File: src/rtl/toggle_event_rx.sv
// rtl/toggle_event_rx.sv - toggle-link receiver: sync, edge detect, pending queue, ack toggle
// Optional glitch filter on the synchronised level: define TOGGLE_RX_FILTER_EN
module toggle_event_rx #(
    parameter int SYNC_STAGES = 2,
    parameter int PEND_W      = 4,
    parameter int CNT_W       = 8
) (
    input  logic              clk,
    input  logic              rst_n,
    input  logic              t_in,
    input  logic              rd,
    input  logic              clr_ovf,
    output logic              pulse,
    output logic              valid,
    output logic [PEND_W-1:0] pending,
    output logic              ack_t,
    output logic [CNT_W-1:0]  ev_cnt,
    output logic              ovf,
    output logic [1:0]        state
);

    typedef enum logic [1:0] {
        IDLE = 2'd0,
        BUSY = 2'd1,
        FULL = 2'd2
    } state_t;

    localparam logic [PEND_W-1:0] PEND_MAX = '1;

    logic [SYNC_STAGES-1:0] r_sync;
    logic                   r_h;
    logic                   r_pulse;
    logic                   r_valid;
    logic [PEND_W-1:0]      r_pend;
    logic                   r_ack;
    logic [CNT_W-1:0]       r_cnt;
    logic                   r_ovf;
    state_t                 r_state;
    state_t                 w_state_next;

    logic              w_s_last;
    logic              w_ev;
    logic              w_take;
    logic              w_acc;
    logic              w_rej;
    logic [PEND_W-1:0] w_pend_next;

    assign w_s_last = r_sync[SYNC_STAGES-1];

    always_ff @(posedge clk or negedge rst_n) begin
        if (!rst_n) begin
            r_sync <= '0;
        end else begin
            r_sync <= {r_sync[SYNC_STAGES-2:0], t_in};
        end
    end

`ifdef TOGGLE_RX_FILTER_EN
    logic r_f;

    // r_h doubles as the filtered level: it only follows s_last once s_last has held for two samples
    assign w_ev = (w_s_last == r_f) && (w_s_last != r_h);

    always_ff @(posedge clk or negedge rst_n) begin
        if (!rst_n) begin
            r_f <= 1'b0;
            r_h <= 1'b0;
        end else begin
            r_f <= w_s_last;
            if (w_ev) begin
                r_h <= w_s_last;
            end
        end
    end
`else
    assign w_ev = w_s_last ^ r_h;

    always_ff @(posedge clk or negedge rst_n) begin
        if (!rst_n) begin
            r_h <= 1'b0;
        end else begin
            r_h <= w_s_last;
        end
    end
`endif

    // A full queue still accepts when a take frees a slot in the same cycle
    assign w_take      = rd && (r_pend != '0);
    assign w_acc       = w_ev && ((r_pend != PEND_MAX) || rd);
    assign w_rej       = w_ev && !w_acc;
    assign w_pend_next = r_pend + PEND_W'(w_acc) - PEND_W'(w_take);

    always_comb begin
        w_state_next = r_state;
        case (r_state)
            IDLE: begin
                if (w_acc) begin
                    w_state_next = (w_pend_next == PEND_MAX) ? FULL : BUSY;
                end
            end
            BUSY: begin
                if (w_pend_next == PEND_MAX) begin
                    w_state_next = FULL;
                end else if (w_pend_next == '0) begin
                    w_state_next = IDLE;
                end
            end
            FULL: begin
                if (w_pend_next != PEND_MAX) begin
                    w_state_next = (w_pend_next == '0) ? IDLE : BUSY;
                end
            end
            default: w_state_next = IDLE;
        endcase
    end

    always_ff @(posedge clk or negedge rst_n) begin
        if (!rst_n) begin
            r_state <= IDLE;
            r_pulse <= 1'b0;
            r_valid <= 1'b0;
            r_pend  <= '0;
            r_ack   <= 1'b0;
            r_cnt   <= '0;
            r_ovf   <= 1'b0;
        end else begin
            r_state <= w_state_next;
            r_pulse <= w_ev;
            r_valid <= (w_state_next != IDLE);
            r_pend  <= w_pend_next;
            if (w_take) begin
                r_ack <= ~r_ack;
            end
            if (w_acc) begin
                r_cnt <= r_cnt + CNT_W'(1);
            end
            if (w_rej) begin
                r_ovf <= 1'b1;
            end else if (clr_ovf) begin
                r_ovf <= 1'b0;
            end
        end
    end

    assign pulse   = r_pulse;
    assign valid   = r_valid;
    assign pending = r_pend;
    assign ack_t   = r_ack;
    assign ev_cnt  = r_cnt;
    assign ovf     = r_ovf;
    assign state   = r_state;

endmodule

File: config.mk
export PLATFORM = ihp-sg13g2
export DESIGN_NAME = toggle_event_rx
export DESIGN_NICKNAME = d
export VERILOG_FILES = /design/src/rtl/toggle_event_rx.sv
export SDC_FILE = /design/constraint.sdc
export NUM_CORES = 1
export LEC_CHECK = 0
export BUFFER_PORTS_ARGS = -buffer_cell sg13g2_buf_4
export CAP_MARGIN = 20
export CORE_AREA = 18 18 83 86
export DETAILED_ROUTE_END_ITERATION = 16
export DIE_AREA = 0 0 101 104
export PLACE_DENSITY_LB_ADDON = 0.2
export SYNTH_ARGS = -nofsm -noshare
export SYNTH_HDL_FRONTEND = slang
export SYNTH_SLANG_ARGS = --single-unit
export TNS_END_PERCENT = 1
File: constraint.sdc
create_clock -name clk -period 1.15 [get_ports clk]
set_input_delay 0.1725 -clock clk [delete_from_list [all_inputs] [get_ports clk]]
set_output_delay 0.1725 -clock clk [all_outputs]
set_load 0.05 [all_outputs]
==> results.yml, run 1 <==
run_status:
  status: "complete, no violations"
power_and_ir_drop:
  powerDensity_nw_per_um2: 1220
  share_comb_of_total_power_pct: 39.0
  ir_drop_mv: 7.21
  p_seq_share_pct: 51.9
  p_int_mw: 1.83
  cellLeakagePower_nw: 128
  switchingPower_uw: 948
  swShare_pct: 34.1
  clkPwrFrac_pct: 9.0
global_routing:
  antenna_found_initial: 0
  grt_max_degree: 9
  track_usage_pct: 4.49
  grt_overflow: 0
  grt_pass1_wl_um: 4990
  grt_pass1_vias: 779
worst_setup_path:
  end_kind: "flip-flop"
  r2r_slack_ns: 0.08
  crit_top_cell: "a21oi_1"
  path_cells: "xnor2_1 > buf_2 > nor4_1 > a21oi_1 > a221oi_1 > a21oi_1"
  required_ns: 1.24
  critPathKind: "flip-flop to flip-flop"
  path_max_fanout: 8
  slowest_stage: "dfrbpq_1"
  r2r_start: "r_sync[1]"
  reg2reg_depth: 6
  arrival_ns: 1.16
  rr_endpoint: "state[0]"
  start_kind: "flip-flop"
  slowest_delay_ns: 0.19
worst_hold_path:
  holdPathEnd: "r_sync[0]"
  holdPathStages: 1
  hp-start: "t_in"
  hold_path.class: "input pin to flip-flop"
yosys:
  synth_area_um2: 1830
  synth_area_leaders: "dfrbpq_1, xnor2_1, nand2_1, nor2_1, o21ai_1"
  yosys.area.top_type: "dfrbpq_1"
  synth_seq_cells: 21
  syn_nets: 105
  yosysWarningCount: 1
  yosysUniqueCellTypes: 24
  ys_dominant_reg_cell: "dfrbpq_1"
  synth_most_common_cell: "dfrbpq_1"
  synth_cells: 100
  synthTopCellsByCount: "dfrbpq_1, inv_1, nand2_1, nor2_1, xnor2_1"
  avgSynthCellArea_um2: 18.3
  seq_area_frac_synth_pct: 56.3
  synth_top_area_share_pct: 56.3
placed_design:
  dp_hpwl_um: 2420
  place.gp.congestion: 0.497
  place_inst: 130
  io_buffers: 22
floorplanning:
  io_pins: 23
  fp-row-count: 17
  design.die.area_um2: 10500
  initial_core_util_pct: 44.2
  core_um2: 4130
  die_x_um: 101
  taps: 0
  die_h_um: 104
clock_tree:
  insertion_delay_ns: 0.20
  numCtsBuffers: 5
  cts_tree: "built"
  clk_pin_slew_ns: 0.07
  numClockSinks: 21
  cts_max_path_buffers: 2
  hold_buffers: 0
  htree_num_levels: 2
  cts_resized: 0
  postCtsSetupRepairBufs: 0
  cts-root-buf: "buf_2"
detailed_routing:
  via_per_inst: 5.36
  wl_per_cell_um: 22.2
  drc: 0
  drt_wl_total_um: 3060
  drtPass1Iterations: 4
  drt-initial-drc-count: 83
  vias: 739
  ant_nets: 0
cells_and_area:
  drive_gt1_share_pct: 27.5
  fin_cells: 138
  diodes: 0
  utilization_pct: 55.2
  fin_nets: 142
  syn_to_final_growth_pct: 24.8
sta:
  fin_crit_sh_pct: 93.4
  layout_min_cycle_time_ns: 1.07
  slew_headroom_pct: 91.6
  rsz0062_at_grt: "yes"
  slew_violations: 0
  clock_skew_ns: 0.00785
  hold_viol: 0
  hold_ws_ns: 0.0587
  setup_viol: 0
  timing.fmax_ghz: 0.931
  fanout_violations: 0
  worst_slew_pin_slew_ns: 0.210
job:
  drv_cap: 0
-- worst max-delay path: cells and delay by family (launching register included) --
kind / cells / cell delay, ns
AOI/OAI and AO/OA: 3 / 0.35
DFF: 1 / 0.19
and+or+nand+nor: 1 / 0.15
xor gates and xnor gates: 1 / 0.14
buffers and inverters: 1 / 0.14
-- through the flow --
step                      power [mW]  instance area [um^2]  setup TNS (ns)  worst slack [ns]
after floorplan                 2.16                  1850         -0.0375           -0.0183
after global placement          2.53                  2210               0            0.0823
after detailed placement        2.56                  2210               0            0.0387
after CTS                       2.81                  2270               0            0.0300
after global routing            2.93                  2280         -0.0398           -0.0238
final                           2.78                  2280               0            0.0755
-- worst max-delay path by stage --
stage                      end  startpoint  depth (start not counted)  slack [ns]
finish                state[0]   r_sync[1]                          6        0.08
floorplan            ev_cnt[7]  pending[3]                          6       -0.02
global route        pending[1]         r_h                          6       -0.02
detailed placement    state[0]   r_sync[1]                          6        0.04
CTS                      valid         r_h                          6        0.03
global placement         valid   r_sync[1]                          6        0.08
-- power by group through the flow --
| stage | sequential [mW] | combinational [mW] | clock (mW) |
|---|---|---|---|
| after floorplan | 1.79 | 0.371 | 0 |
| after global placement | 1.46 | 1.07 | 0 |
| after detailed placement | 1.46 | 1.10 | 0 |
| after CTS | 1.45 | 1.10 | 0.267 |
| after global routing | 1.47 | 1.17 | 0.296 |
| final | 1.44 | 1.09 | 0.251 |
-- logic make-up (layout without fill, tap and decap cells) --
kind of cell	Yosys count	after routing	share of synthesized area, %
flops	21	21	56.3
compound gates	19	19	11.5
buf+inv	12	50	3.87
xor+xnor	11	11	8.74
simple gates	36	36	17.5
mux	1	1	2.09
-- cells in the final DEF (no fill, tap or decap), types with 2 or more instances in the layout --
cell type	instances
nand2_1	8
buf_4	22
dfrbpq_2	4
nor3_2	2
xor2_1	3
nor3_1	5
nor2_1	8
a21oi_1	4
o21ai_1	6
buf_1	8
a21o_1	4
nand3_1	4
a221oi_1	3
nand2b_1	3
buf_2	7
inv_1	12
xnor2_1	8
dfrbpq_1	17
-- registers in the layout, summed over array words and instances, names as in the netlist --
name,count
ack_t,1
ev_cnt,8
ovf,1
pending,4
pulse,1
r_h,1
r_sync,2
state,2
valid,1
-- cell type report --
class	count	area, um^2
clock buffer	5	45.4
clock inverter	3	16.3
fill	237	1850
inverter	10	56.2
multi-input combinational	67	731
sequential	21	1040
timing repair buffer	32	396
-- metal layers --
metal	up-vias	routed length [um]	global-route usage, %
Metal1	430	-	-
Metal2	303	1680	11.5
Metal3	6	1350	7.10
Metal4	0	23	0
Metal5	-	0	0
No activity file was read; power rests on OpenSTA's default activity.
==> run 2, diff against run 1 <==
--- a/config.mk
+++ b/config.mk
@@ -8,8 +8,10 @@
 export BUFFER_PORTS_ARGS = -buffer_cell sg13g2_buf_4
 export CAP_MARGIN = 20
 export CORE_AREA = 18 18 83 86
+export CTS_BUF_LIST = sg13g2_buf_4
 export DETAILED_ROUTE_END_ITERATION = 16
 export DIE_AREA = 0 0 101 104
+export HOLD_SLACK_MARGIN = 0.15
 export PLACE_DENSITY_LB_ADDON = 0.2
 export SYNTH_ARGS = -nofsm -noshare
 export SYNTH_HDL_FRONTEND = slang
==> run 2 against run 1 <==
Final cell count up 0.72%. Core utilization grew 1.0 points. Critical path depth unchanged. Die area stayed put. Sequential share of layout area is 0.89 points lower. Sequential power hardly changed. Worst hold slack improved by 0.12 ns. Clock skew decreased by 0.0043 ns. Combinational power about the same. Highest routed layer unchanged. Total power increased by 3.0%. Maximum frequency is 0.22% higher. Critical path type unchanged. Flip-flop and latch count unchanged.
==> results.yml, run 2 (synthesized netlist as in run 1, its figures left out) <==
cells_and_area:
  utilization_pct: 56.2
  diodes: 0
  largest_reg_flops: 8
  multi_input_area_um2: 731
  fillers: 233
  drive_gt1_share_pct: 26.6
  fin_nets: 143
  final_common_cell: "buf_4"
  final_cell_mix: "buf_4, dfrbpq_1, inv_1"
  seqCellArea_um2: 1030
  syn_to_final_growth_pct: 27.1
detailed_routing:
  drt-metal2-wl_um: 1690
  drc: 0
  wl_metal4_um: 26
  ant_nets: 0
  wl_metal3_um: 1340
  drt-initial-drc-count: 83
  via_per_inst: 5.38
  drtPass1Iterations: 4
  drt_wl_total_um: 3050
  top_layer_used: "Metal4"
  vias: 748
  wl_per_cell_um: 22.0
clock_tree:
  postCtsSetupRepairBufs: 0
  numClockSinks: 21
  numCtsBuffers: 5
  htree_num_levels: 2
  insertion_delay_ns: 0.19
  cts_max_path_buffers: 2
  cts-root-buf: "buf_4"
  cts_tree: "built"
  clk_pin_slew_ns: 0.04
power_and_ir_drop:
  p_int_mw: 1.91
  p_seq_share_pct: 50.5
  clkPwrFrac_pct: 11.5
  share_comb_of_total_power_pct: 38.0
  cellLeakagePower_nw: 126
  powerDensity_nw_per_um2: 1230
  swShare_pct: 33.3
  switchingPower_uw: 954
  ir_drop_mv: 7.22
global_routing:
  grt_pass1_wl_um: 5000
  grt_overflow: 0
  grt_max_degree: 9
  track_usage_pct: 4.47
  grt_pass1_vias: 785
  antenna_found_initial: 0
worst_setup_path:
  reg2reg_depth: 6
  arrival_ns: 1.14
  r2r_slack_ns: 0.08
  start_kind: "flip-flop"
  critical_path.startpoint: "r_sync[1]"
  critPathKind: "flip-flop to flip-flop"
  required_ns: 1.22
  rr_endpoint: "state[0]"
  path_max_fanout: 8
  end_kind: "flip-flop"
  r2r_start: "r_sync[1]"
sta:
  hold_viol: 0
  worst_slew_pin_slew_ns: 0.213
  rsz0062_at_grt: "yes"
  layout_min_cycle_time_ns: 1.07
  slew_headroom_pct: 91.5
  fanout_violations: 0
  timing.fmax_ghz: 0.933
  fin_crit_sh_pct: 93.2
  clock_skew_ns: 0.00357
  slew_violations: 0
  setup_viol: 0
  hold_ws_ns: 0.175
floorplanning:
  core_um2: 4130
  initial_core_util_pct: 44.2
  taps: 0
  die_h_um: 104
  die_x_um: 101
  design.die.area_um2: 10500
  io_pins: 23
  fp-row-count: 17
placed_design:
  io_buffers: 22
  dp_hpwl_um: 2420
  place.gp.congestion: 0.497
run_status:
  status: "complete, no violations"
job:
  drv_cap: 0
worst_hold_path:
  hold_path.class: "input pin to asynchronous set/reset pin"
-- run 2: cell types whose count changed in the layout (fill, tap and decap cells not counted), sizes merged --
cell	change
dlygate4sd3	+1
-- run 2: repair_timing --
action	4_1_cts	5_1_grt
gates resized for setup	0	3
hold buffers	1	0
setup endpoints to repair	0	6
hold endpoints to repair	1	0
-- run 2: routing by layer --
layer,track usage [%],vias to the layer above
Metal5,0,-
Metal1,-,434
Metal3,7.03,6
Metal4,0,0
Metal2,11.5,308
-- run 2: cell type report --
class                   count  area share, %
repair buffers             33           17.7
flip-flops and latches     21           44.5
clock inverters             3          0.703
multi-input cells          67           31.5
inverters                  10           2.42
clock buffers               5           3.13
-- run 2: metrics by stage --
stage / std cells / power (mW) / setup WS [ns] / area, um^2 / setup TNS (ns)
6_report: 139 / 2.87 / 0.0778 / 2320 / 0
2_1_floorplan: 100 / 2.16 / -0.0183 / 1850 / -0.0375
4_1_cts: 139 / 2.90 / 0.0334 / 2320 / 0
5_1_grt: 139 / 3.02 / -0.0152 / 2320 / -0.0347
3_5_place_dp: 130 / 2.56 / 0.0387 / 2210 / 0
3_3_place_gp: 130 / 2.53 / 0.0823 / 2210 / 0
-- run 2: worst max path at each step --
stage	end	slack (ns)	cells after the start
global route	valid	-0.02	6
detailed placement	state[0]	0.04	6
global placement	valid	0.08	6
finish	state[0]	0.08	6
floorplan	ev_cnt[7]	-0.02	6
CTS	valid	0.03	6
-- run 2: critical path, cell delays in order (launching register included) --
cell and delay (ns):
dfrbpq_1 0.18, xnor2_1 0.14, buf_2 0.14, nor4_1 0.15
a21oi_1 0.07, a221oi_1 0.18, a21oi_1 0.10
-- run 2: power by group through the flow --
stage / sequential, mW / clock [mW] / combinational (mW)
2_1_floorplan: 1.79 / 0 / 0.371
3_3_place_gp: 1.46 / 0 / 1.07
3_5_place_dp: 1.46 / 0 / 1.10
4_1_cts: 1.45 / 0.346 / 1.10
5_1_grt: 1.48 / 0.374 / 1.17
6_report: 1.45 / 0.330 / 1.09
